### src/rtl/scpu_fetch_pkg.sv
`default_nettype none
// ============================================================================
// Module   : scpu_fetch_pkg
// Purpose  : Shared constants and types for the instruction fetch front-end.
//            XLEN       - datapath width
//            NOP_INS    - word presented to decode when nothing is queued
//            fetch_entry_t - one queued {pc, ins} pair
// Revision : 1.0 - initial release
// ============================================================================
package scpu_fetch_pkg;

  localparam int XLEN = 32;
  localparam logic [XLEN-1:0] NOP_INS = 32'h00000013;

  typedef struct packed {
    logic [XLEN-1:0] pc;
    logic [XLEN-1:0] ins;
  } fetch_entry_t;

endpackage
`default_nettype wire

### src/rtl/fetch_queue.sv
`default_nettype none
// ============================================================================
// Module   : fetch_queue
// Purpose  : Circular FIFO of fetch entries. Flush empties the queue and
//            resets both pointers; it takes priority over push and pop.
// Ports    : clk, rst         - clock, synchronous active-high reset
//            push, push_entry - write an entry at the tail
//            pop              - drop the head entry (ignored when empty)
//            flush            - discard all entries
//            count            - number of held entries (0..QDEPTH)
//            head             - head entry (undefined when count == 0)
// Revision : 1.0 - initial release
// ============================================================================
module fetch_queue
  import scpu_fetch_pkg::*;
#(
  parameter  int QDEPTH = 2,
  localparam int AW     = $clog2(QDEPTH),
  localparam int CW     = AW + 1
) (
  input  logic         clk,
  input  logic         rst,
  input  logic         push,
  input  fetch_entry_t push_entry,
  input  logic         pop,
  input  logic         flush,
  output logic [CW-1:0] count,
  output fetch_entry_t head
);

  fetch_entry_t  mem_q [QDEPTH];
  logic [AW-1:0] wr_ptr_q, wr_ptr_d;
  logic [AW-1:0] rd_ptr_q, rd_ptr_d;
  logic [CW-1:0] count_q,  count_d;

  logic do_push;
  logic do_pop;

  assign do_push = push & ~flush;
  assign do_pop  = pop & ~flush & (count_q != '0);

  always_comb begin
    wr_ptr_d = wr_ptr_q;
    rd_ptr_d = rd_ptr_q;
    count_d  = count_q;
    if (flush) begin
      wr_ptr_d = '0;
      rd_ptr_d = '0;
      count_d  = '0;
    end else begin
      // Power-of-two depth: pointers wrap by natural overflow.
      if (do_push) wr_ptr_d = wr_ptr_q + 1'b1;
      if (do_pop)  rd_ptr_d = rd_ptr_q + 1'b1;
      count_d = count_q + CW'(do_push) - CW'(do_pop);
    end
  end

  always_ff @(posedge clk) begin
    if (rst) begin
      wr_ptr_q <= '0;
      rd_ptr_q <= '0;
      count_q  <= '0;
    end else begin
      wr_ptr_q <= wr_ptr_d;
      rd_ptr_q <= rd_ptr_d;
      count_q  <= count_d;
    end
  end

  // Storage needs no reset: an entry is only read after it has been written.
  always_ff @(posedge clk) begin
    if (do_push) mem_q[wr_ptr_q] <= push_entry;
  end

  assign count = count_q;
  assign head  = mem_q[rd_ptr_q];

endmodule
`default_nettype wire

### src/rtl/ins_fetch.sv
`default_nettype none
// ============================================================================
// Module   : ins_fetch
// Purpose  : Instruction fetch front-end. Issues sequential fetch addresses
//            to a registered instruction buffer, pairs each returned word
//            with its PC and queues the pairs for decode. A redirect flushes
//            everything in flight and restarts fetch at the target.
// Ports    : clk, rst                 - clock, synchronous active-high reset
//            fetch_pc                 - registered address to buffer pc_in
//            ins_in                   - buffer word for last cycle's fetch_pc
//            redirect_valid/_pc       - redirect request and target
//            out_valid/out_ready      - decode handshake on queue head
//            out_pc, out_ins          - head entry (0 / NOP when empty)
// Revision : 1.0 - initial release
// ============================================================================
module ins_fetch
  import scpu_fetch_pkg::*;
#(
  parameter logic [XLEN-1:0] RESET_PC = 32'h0,
  parameter logic [XLEN-1:0] PC_STEP  = 32'd1,
  parameter int              QDEPTH   = 2
) (
  input  logic            clk,
  input  logic            rst,
  output logic [XLEN-1:0] fetch_pc,
  input  logic [XLEN-1:0] ins_in,
  input  logic            redirect_valid,
  input  logic [XLEN-1:0] redirect_pc,
  output logic            out_valid,
  input  logic            out_ready,
  output logic [XLEN-1:0] out_pc,
  output logic [XLEN-1:0] out_ins
);

  localparam int CW = $clog2(QDEPTH) + 1;

  logic [XLEN-1:0] fetch_pc_q, fetch_pc_d;
  logic [XLEN-1:0] req_pc_q,   req_pc_d;
  logic            inflight_q, inflight_d;

  logic [CW-1:0]   count;
  fetch_entry_t    head;
  fetch_entry_t    push_entry;
  logic            pop;
  logic            push;
  logic            issue;
  logic [CW:0]     credit_used;

  assign pop = out_valid & out_ready;

  // Credit: slots already taken plus the word still in flight, minus the
  // slot freed this cycle. One extra bit keeps the sum from overflowing;
  // it cannot underflow because pop implies count >= 1.
  assign credit_used = {1'b0, count} + {{CW{1'b0}}, inflight_q}
                     - {{CW{1'b0}}, pop};
  assign issue = ~redirect_valid & (credit_used < (CW+1)'(QDEPTH));

  // The returned word is only meaningful while a fetch is in flight;
  // a redirect discards it.
  assign push = inflight_q & ~redirect_valid;

  always_comb begin
    push_entry.pc  = req_pc_q;
    push_entry.ins = ins_in;
  end

  always_comb begin
    fetch_pc_d = fetch_pc_q;
    req_pc_d   = req_pc_q;
    inflight_d = 1'b0;
    if (redirect_valid) begin
      fetch_pc_d = redirect_pc;
    end else if (issue) begin
      fetch_pc_d = fetch_pc_q + PC_STEP;
      req_pc_d   = fetch_pc_q;
      inflight_d = 1'b1;
    end
  end

  always_ff @(posedge clk) begin
    if (rst) begin
      fetch_pc_q <= RESET_PC;
      req_pc_q   <= '0;
      inflight_q <= 1'b0;
    end else begin
      fetch_pc_q <= fetch_pc_d;
      req_pc_q   <= req_pc_d;
      inflight_q <= inflight_d;
    end
  end

  fetch_queue #(
    .QDEPTH (QDEPTH)
  ) u_queue (
    .clk        (clk),
    .rst        (rst),
    .push       (push),
    .push_entry (push_entry),
    .pop        (pop),
    .flush      (redirect_valid),
    .count      (count),
    .head       (head)
  );

  assign fetch_pc  = fetch_pc_q;
  assign out_valid = (count != '0);
  assign out_pc    = out_valid ? head.pc  : '0;
  assign out_ins   = out_valid ? head.ins : NOP_INS;

endmodule
`default_nettype wire

### config.mk
export PLATFORM = ihp-sg13g2
export DESIGN_NAME = ins_fetch
export DESIGN_NICKNAME = d
export VERILOG_FILES = /design/src/rtl/scpu_fetch_pkg.sv /design/src/rtl/fetch_queue.sv /design/src/rtl/ins_fetch.sv
export SDC_FILE = /design/constraint.sdc
export NUM_CORES = 1
export LEC_CHECK = 0
export CAP_MARGIN = 15
export CORE_MARGIN = 20
export CORE_UTILIZATION = 56
export DETAILED_ROUTE_END_ITERATION = 8
export DONT_BUFFER_PORTS = 1
export PLACE_DENSITY = 0.85
export SLEW_MARGIN = 20
export SYNTH_ARGS = -nofsm -noshare
export SYNTH_HDL_FRONTEND = slang
export SYNTH_SLANG_ARGS = --single-unit
### constraint.sdc
create_clock -name clk -period 1.18 [get_ports clk]
set_input_delay 0 -clock clk [delete_from_list [all_inputs] [get_ports clk]]
set_output_delay 0 -clock clk [all_outputs]
set_load 0.01 [all_outputs]
==> results.yml, run 1 <==
placed_design:
  placed_cells: 1173
  gp_congestion: 0.543
  placed_area_sq_um: 19500
  place_ws_ns: -0.117
  port_buffers: 0
  hpwl_microns: 25000
timing:
  tightest_slew_ns: 0.276
  holdWs_ns: -0.311
  setup_viol: 54
  setup_ws_ns: -0.143
  clock_skew_ns: 0.00817
  fin_crit_sh_pct: 112
  drv_slew: 0
  hold_viol_final: 53
  max_slew_margin_pct: 89.0
  drv_fanout: 2
  finalCriticalPeriod_ns: 1.32
  finalSetupTns_ns: -2.06
  fmax_ghz: 0.756
  rsz0062_at_grt: "true"
die:
  ioPinCount: 165
  rows: 45
  die_y_microns: 216
  start_util_pct: 58.0
  coreArea_sq_um: 29900
  dieArea_sq_um: 46600
  tap-cell-count: 0
  die_w_microns: 216
power_and_ir_drop:
  vdd_ir_drop_max_mv: 17.4
  pwr_density_cell_nw_per_um2: 723
  leakagePower_nw: 586
  total_power_mw: 17.7
clock_network:
  cts.path.max_buffers: 3
  cts_buffers: 49
  ctsRootBufferMaster: "buf_8"
  clk_pin_slew_ns: 0.03
  cts_tree: "built"
  clkSinkCount: 198
  htree_levels: 5
  worstSkewPairLatency_ns: 0.38
synth:
  ys_warn_count: 1
  synth_seq_cells: 198
  netlist_area_sq_um: 17300
  syn_inst: 907
  ys_types: 30
  syn_area_per_cell_sq_um: 19.1
  ys.flop_type: "dfrbpq_1"
  synth_seq_area_share_pct: 56.0
critical_path:
  rrSetupSlack_ns: -0.14
  r2r_end: "fetch_pc[20]$_SDFFE_PP0P_"
  crit_path_max_fanout: 7
  cpPeakStageDelay_ns: 0.24
  reg2reg_depth: 7
  required_ns: 1.41
  crit_chain: "nand3_1 -> or4_1 -> buf_8 -> buf_8 -> nor4_2 -> mux2_1 -> nor3_1"
  cp_slowest_cell: "or4_1"
  worstSetupPathType: "register to register"
  crit_arrival_ns: 1.56
  crit_path_end_kind: "register"
  critPathLaunchType: "register"
  r2r_start: "fetch_pc[10]$_SDFFE_PP0P_"
  worst_path_most_repeated_cell: "buf_8"
finish:
  fin_nets: 1397
  nFillCells: 919
  drive_above_1_share_pct: 24.5
  design_area_sq_um: 24500
  syn_to_final_growth_pct: 41.3
  fin_util_pct: 81.9
  layout_commonest_cell: "tiehi"
  mostFrequentLayoutCells: "tiehi (198), dfrbpq_1 (185), mux2_1 (133)"
  seqCellArea_sq_um: 9720
  diodes: 0
  multi_input_area_sq_um: 7770
  fin_cells: 1333
global_routing:
  grt_util_metal2_pct: 25.6
  grt_pass1_vias: 7560
  metal4_usage_pct: 0.0382
  antenna_found_initial: 0
  grt_util_metal3_pct: 16.0
  busiest_layer: "Metal2"
  gr-usage-all-layers_pct: 10.2
  grt-ovfl-total: 0
  grt_max_degree: 57
  grt_pass1_wl_microns: 54300
detailed_routing:
  drt-pass1-iter-count: 5
  first_iter_violations: 487
  wirelength_microns: 40800
  vias: 7927
  avgRoutedWirePerCell_microns: 30.6
  ant_nets: 0
  viasPerCell: 5.95
  drcViolationCount: 0
outcome:
  violations: "negative hold slack, max-fanout violations, negative setup slack"
  run_status: "complete, but fails checks"
hold_path:
  holdPathEnd: "u_queue.rd_ptr_q$_SDFFE_PP0P_"
  worstHoldPathCells: 1
  hp-class: "input pin to register"
  worstHoldStart: "redirect_valid"
flow_run:
  max_cap_violations: 0
-- worst max path at each step --
stage / end / from / cells after the start
after global routing: fetch_pc[20]$_SDFFE_PP0P_ / fetch_pc[10]$_SDFFE_PP0P_ / 7
after CTS: fetch_pc[19]$_SDFFE_PP0P_ / fetch_pc[5]$_SDFFE_PP0P_ / 7
final: fetch_pc[20]$_SDFFE_PP0P_ / fetch_pc[10]$_SDFFE_PP0P_ / 7
after detailed placement: fetch_pc[11]$_SDFFE_PP0P_ / u_queue.count[0]$_SDFF_PP0_ / 8
after floorplan: fetch_pc[18]$_SDFFE_PP0P_ / fetch_pc[3]$_SDFFE_PP0P_ / 7
after global placement: fetch_pc[13]$_SDFFE_PP0P_ / fetch_pc[6]$_SDFFE_PP0P_ / 7
-- registers in the layout (all words and copies together), names as in the netlist, named ones only --
register and cells:
fetch_pc 32, u_queue.rd_ptr_q 1, u_queue.mem_q 128, u_queue.wr_ptr_q 1
u_queue.count 2, inflight_q 1, req_pc_q 32
-- cell usage after synthesis (3+ instances only) --
cell type	instances	area share (%)
nor3_1	31	1.6
nor4_1	14	0.88
dfrbpq_1	198	56
a21oi_1	110	5.8
a221oi_1	3	0.25
nand2b_1	66	3.5
nor2_1	24	1.0
and3_1	11	0.81
nor2b_1	4	0.21
nand3_1	13	0.68
o21ai_1	19	1.0
inv_1	16	0.50
nor4_2	11	1.4
mux2_1	133	14
buf_1	50	2.1
and4_1	5	0.42
buf_2	15	0.79
nand4_1	4	0.25
xnor2_1	14	1.2
buf_4	6	0.50
buf_8	3	0.41
nand2_1	143	6.0
or2_1	4	0.21
-- critical path: cells and delay by family, from the launching register on --
family                 cells  cell delay [ns]
buffers and inverters      2             0.18
AND/OR/NAND/NOR            4             0.60
multiplexers               1             0.21
flip-flops                 1             0.18
-- layer usage --
| layer | part of all wire (%) | wire length (microns) | vias up |
|---|---|---|---|
| Metal5 | 0.029 | 12 | - |
| Metal1 | - | - | 3934 |
| Metal3 | 41 | 16700 | 310 |
| Metal2 | 54 | 22200 | 3679 |
| Metal4 | 4.8 | 1970 | 4 |
-- where the power goes --
part / total, mW / internal [mW] / switching [mW]
Sequential: 10.2 / 9.91 / 0.255
Combinational: 1.43 / 0.744 / 0.684
Clock: 6.10 / 4.04 / 2.06
-- area by class of cell --
cell class | count | area share [%]
tie | 198 | 5.87
clock buffer | 49 | 6.14
sequential | 198 | 39.7
clock inverter | 6 | 0.133
timing repair buffer | 248 | 16.0
multi-input combinational | 618 | 31.7
inverter | 16 | 0.415
-- repair_timing --
item / in CTS / in global routing
hold endpoints to repair: 134 / 63
setup buffers: 7 / 22
setup endpoints to repair: 116 / 147
pin swaps: 23 / 58
gates resized for setup: 77 / 210
hold buffers: 58 / 21
-- cell families after synthesis --
group           after synthesis  share of synthesized area (%)
other cells                   1                         0.0419
compound gates              132                           7.01
flops                       198                           56.0
mux                         133                           13.9
xor+xnor                     15                           1.26
simple gates                338                           17.5
buf+inv                      90                           4.29
No activity file was read; power rests on OpenSTA's default activity.
==> run 2: changes to the inputs <==
- ABC_AREA: default -> 1
==> results.yml, run 2 <==
clock_network:
  htree_levels: 5
  cts_buffers: 49
  worstSkewPairLatency_ns: 0.38
  clk_pin_slew_ns: 0.03
  cts.path.max_buffers: 3
  clkSinkCount: 198
  ctsRootBufferMaster: "buf_8"
  hold_buffers: 40
  cts_tree: "built"
detailed_routing:
  vias: 10000
  first_iter_violations: 878
  wirelength_microns: 47900
  viasPerCell: 6.37
  drt-pass1-iter-count: 5
  drcViolationCount: 0
  ant_nets: 0
  avgRoutedWirePerCell_microns: 30.5
timing:
  setup_viol: 88
  hold_viol_final: 35
  drv_slew: 0
  setup_ws_ns: -1.11
  holdWs_ns: -0.326
  drv_fanout: 1
  max_slew_margin_pct: 89.7
  fmax_ghz: 0.436
  rsz0062_at_grt: "true"
  finalCriticalPeriod_ns: 2.29
  fin_crit_sh_pct: 194
  tightest_slew_ns: 0.257
  clock_skew_ns: 0.00983
  finalSetupTns_ns: -32.35
finish:
  seqCellArea_sq_um: 9710
  largest_reg_flops: 128
  nFillCells: 922
  fin_util_pct: 81.5
  multi_input_area_sq_um: 6190
  mostFrequentLayoutCells: "o21ai_1 (224), tiehi (198), dfrbpq_1 (192)"
  diodes: 0
  fin_cells: 1572
  layout_commonest_cell: "o21ai_1"
  drive_above_1_share_pct: 18.1
  syn_to_final_growth_pct: 42.0
  design_area_sq_um: 24000
  top_register: "u_queue.mem_q"
  fin_nets: 1636
global_routing:
  grt_max_degree: 38
  gr-usage-all-layers_pct: 13.0
  grt_pass1_vias: 9231
  grt_pass1_wl_microns: 67800
  antenna_found_initial: 0
  grt-ovfl-total: 0
power_and_ir_drop:
  p_int_mw: 14.6
  vdd_ir_drop_max_mv: 22.6
  power_frac_clock_pct: 34.7
  pwr-share-seq_pct: 56.9
  total_power_mw: 18.0
  p_comb_share_pct: 8.4
  switching_share_pct: 18.7
  p_switching_mw: 3.36
  pwr_density_cell_nw_per_um2: 749
  leakagePower_nw: 595
die:
  rows: 45
  die_y_microns: 214
  ioPinCount: 165
  die_w_microns: 214
  tap-cell-count: 0
  dieArea_sq_um: 45700
  coreArea_sq_um: 29500
  start_util_pct: 57.4
outcome:
  violations: "negative hold slack, max-fanout violations, negative setup slack"
  run_status: "complete, but fails checks"
synth:
  synth_seq_area_share_pct: 57.4
  netlist_area_sq_um: 16900
  syn_inst: 1095
  synthTopCellsByArea: "dfrbpq_1 (57%), o21ai_1 (12%), nand2_1 (7.3%)"
  syn_area_per_cell_sq_um: 15.4
  yosysTopAreaCell: "dfrbpq_1"
  synth_top_area_share_pct: 57.4
  ys_warn_count: 1
  ys.flop_type: "dfrbpq_1"
  synth_seq_cells: 198
  ys_types: 29
  yosysMostFrequentCell: "o21ai_1"
  synth_commonest_cells: "o21ai_1 (224), dfrbpq_1 (198), nand2_1 (171)"
critical_path:
  crit_path_end_kind: "register"
  crit_path_max_fanout: 5
  worstSetupPathType: "register to register"
  crit_arrival_ns: 2.54
  required_ns: 1.43
  crit_chain: "nand2_2 -> nor3_2 -> nand4_1 -> nor3_2 -> nand4_1 -> buf_2 -> nor3_2 -> nand4_1 -> nor3_2 -> buf_2 -> nand3_1 -> buf_1 -> buf_4 -> o21ai_1 -> nand3_1 -> a21oi_2"
  reg2reg_depth: 16
  cp_slowest_cell: "dfrbpq_2"
  cpPeakStageDelay_ns: 0.20
  worst_path_most_repeated_cell: "nor3_2"
  critPathLaunchType: "register"
hold_path:
  hp-class: "input pin to register"
  worstHoldPathCells: 1
placed_design:
  hpwl_microns: 26600
  port_buffers: 0
  gp_congestion: 0.565
  place_ws_ns: -0.880
  placed_area_sq_um: 19700
  placed_cells: 1416
flow_run:
  max_cap_violations: 0
## run 2: changes by cell type after synthesis, sizes merged, moves of 3 or more
cell,before,now
nand2b,66,5
a21oi,110,129
a22oi,0,27
and4,5,0
inv,16,173
and3,11,1
nor3,32,14
or2,4,1
mux2,133,1
o21ai,19,224
nand2,143,174
nand3,13,31
nor4,25,1
xnor2,14,2
## run 2: worst max-delay path, delay by kind of cell (launching register included)
| family | cells | cell delay [ns] |
|---|---|---|
| AND/OR/NAND/NOR | 10 | 1.32 |
| buffers and inverters | 4 | 0.43 |
| flip-flops | 1 | 0.20 |
| AO/OA/AOI/OAI | 2 | 0.20 |
## run 2: what timing repair did
action / CTS / global route
hold endpoints to repair: 117 / 36
setup buffers: 54 / 45
pin swaps: 25 / 29
resized for setup: 161 / 88
cloned: 0 / 0
endpoints found under the setup margin: 127 / 145
## run 2: path summary, 6_finish.rpt
check	from	endpoint	slack, ns
worst min-delay path	rst	fetch_pc[14]$_SDFFE_PP0P_	-0.33
worst max register to register	fetch_pc[1]$_SDFFE_PP0P_	fetch_pc[23]$_SDFFE_PP0P_	-1.11
worst max-delay path	fetch_pc[1]$_SDFFE_PP0P_	fetch_pc[23]$_SDFFE_PP0P_	-1.11
worst min register to register	u_queue.mem_q[0][4]$_DFFE_PP_	u_queue.mem_q[0][4]$_DFFE_PP_	0.29
## run 2: cell families (layout without fill, tap and decap cells)
family,Yosys count,in the layout,synth area share (%)
AO/OA/AOI/OAI,382,382,20.8
XOR/XNOR,2,2,0.172
buffers and inverters,248,528,9.07
flip-flops,198,198,57.4
multiplexers,1,1,0.107
other,1,198,0.0429
AND/OR/NAND/NOR,263,263,12.4
## run 2: layer usage
metal / vias up / routed length (microns) / global-route usage [%]
Metal1: 4506 / - / -
Metal2: 4665 / 23100 / 34.6
Metal3: 828 / 18900 / 18.0
Metal4: 22 / 5720 / 1.77
Metal5: - / 164 / 0
## run 2: power groups by stage
| stage | clock network, mW | logic (mW) | registers [mW] |
|---|---|---|---|
| floorplan | 0 | 0.746 | 10.2 |
| global placement | 0 | 0.927 | 10.2 |
| detailed placement | 0 | 0.991 | 10.3 |
| CTS | 6.14 | 1.30 | 10.2 |
| global route | 6.53 | 1.64 | 10.3 |
| finish | 6.23 | 1.51 | 10.2 |
## run 2: cell type report
class	count	area share (%)
clock buffer	49	6.26
clock inverter	6	0.136
inverter	173	4.12
multi-input combinational	648	25.8
sequential	198	40.4
tie	198	5.98
timing repair buffer	300	17.3
==> run 3: changes to the inputs <==
- RECOVER_POWER: default -> 100
==> results.yml, run 3 (same netlist as run 2, synthesis figures left out) <==
outcome:
  run_status: "complete, but fails checks"
  violations: "negative hold slack, max-fanout violations, negative setup slack"
flow_run:
  max_cap_violations: 0
clock_network:
  cts_tree: "built"
  ctsRootBufferMaster: "buf_8"
  hold_buffers: 40
  clkSinkCount: 198
  cts.path.max_buffers: 3
  htree_levels: 5
  worstSkewPairLatency_ns: 0.38
  clk_pin_slew_ns: 0.03
  cts_buffers: 49
power_and_ir_drop:
  vdd_ir_drop_max_mv: 21.5
  leakagePower_nw: 595
  pwr_density_cell_nw_per_um2: 749
  total_power_mw: 18.0
timing:
  drv_slew: 0
  finalCriticalPeriod_ns: 2.29
  setup_ws_ns: -1.11
  rsz0062_at_grt: "true"
  fin_crit_sh_pct: 194
  max_slew_margin_pct: 89.7
  hold_viol_final: 35
  setup_viol: 88
  drv_fanout: 1
  fmax_ghz: 0.436
  holdWs_ns: -0.326
  tightest_slew_ns: 0.257
  clock_skew_ns: 0.00983
  finalSetupTns_ns: -32.36
global_routing:
  antenna_found_initial: 0
  grt_pass1_vias: 9231
  grt-ovfl-total: 0
  gr-usage-all-layers_pct: 13.0
  grt_max_degree: 38
  grt_pass1_wl_microns: 67800
placed_design:
  port_buffers: 0
  gp_congestion: 0.565
  placed_area_sq_um: 19700
  hpwl_microns: 26600
finish:
  design_area_sq_um: 24000
  mostFrequentLayoutCells: "o21ai_1 (224), tiehi (198), dfrbpq_1 (192)"
  fin_util_pct: 81.5
  syn_to_final_growth_pct: 42.0
  fin_nets: 1636
  nFillCells: 923
  layout_commonest_cell: "o21ai_1"
  top_register: "u_queue.mem_q"
  largest_reg_flops: 128
  drive_above_1_share_pct: 18.1
  diodes: 0
critical_path:
  reg2reg_depth: 16
  required_ns: 1.43
  worstSetupPathType: "register to register"
  crit_arrival_ns: 2.54
  critPathLaunchType: "register"
  crit_path_max_fanout: 5
  crit_path_end_kind: "register"
hold_path:
  worstHoldPathCells: 1
  hp-class: "input pin to register"
die:
  start_util_pct: 57.4
  ioPinCount: 165
  dieArea_sq_um: 45700
  rows: 45
  die_w_microns: 214
  coreArea_sq_um: 29500
  die_y_microns: 214
  tap-cell-count: 0
detailed_routing:
  drt-pass1-iter-count: 5
  first_iter_violations: 880
  avgRoutedWirePerCell_microns: 30.5
  wirelength_microns: 47900
  vias: 10000
  ant_nets: 0
  viasPerCell: 6.37
  drcViolationCount: 0
## run 3: final cells by class
| type | count | area [sq um] | share of cell area (%) |
|---|---|---|---|
| clock buffers | 49 | 1500 | 6.26 |
| flip-flops and latches | 198 | 9710 | 40.4 |
| tie cells | 198 | 1440 | 5.98 |
| clock inverters | 6 | 32.7 | 0.136 |
| inverters | 173 | 987 | 4.11 |
| multi-input cells | 648 | 6190 | 25.8 |
| repair buffers | 300 | 4160 | 17.3 |
## run 3: metrics by stage
stage	instances	setup WS, ns
floorplan	1292	-1.03
global placement	1416	-0.770
detailed placement	1416	-0.880
CTS	1561	-0.871
global route	1572	-1.25
finish	1572	-1.11
## run 3: critical path, cell delays in order (launching register included)
cell and delay, ns:
dfrbpq_2 0.20, nand2_2 0.07, nor3_2 0.09, nand4_1 0.17, nor3_2 0.12, nand4_1 0.11
buf_2 0.11, nor3_2 0.10, nand4_1 0.20, nor3_2 0.15, buf_2 0.12, nand3_1 0.14
buf_1 0.11, buf_4 0.09, o21ai_1 0.10, nand3_1 0.17, a21oi_2 0.10
## run 3: timing repair
action,4_1_cts,5_1_grt
pin swaps,25,29
endpoints found under the hold margin,117,36
gates resized for setup,161,88
endpoints found under the setup margin,127,145
setup buffers,54,45
## run 3: worst paths after layout
path                                 startpoint                       endpoint  slack (ns)
setup reg to reg       fetch_pc[1]$_SDFFE_PP0P_      fetch_pc[23]$_SDFFE_PP0P_       -1.11
setup / recovery       fetch_pc[1]$_SDFFE_PP0P_      fetch_pc[23]$_SDFFE_PP0P_       -1.11
hold / removal                              rst      fetch_pc[14]$_SDFFE_PP0P_       -0.33
hold reg to reg   u_queue.mem_q[0][4]$_DFFE_PP_  u_queue.mem_q[0][4]$_DFFE_PP_        0.29
## run 3: per-layer routing
layer / routed length (microns) / share of wire [%] / track usage [%]
Metal3: 18900 / 40 / 18.0
Metal2: 23100 / 48 / 34.6
Metal4: 5720 / 12 / 1.77
Metal5: 128 / 0.27 / 0
## run 3: report_power, final
| part | internal (mW) | switching (mW) | total [mW] |
|---|---|---|---|
| logic | 0.622 | 0.889 | 1.51 |
| registers | 9.96 | 0.281 | 10.2 |
| clock network | 4.04 | 2.19 | 6.23 |
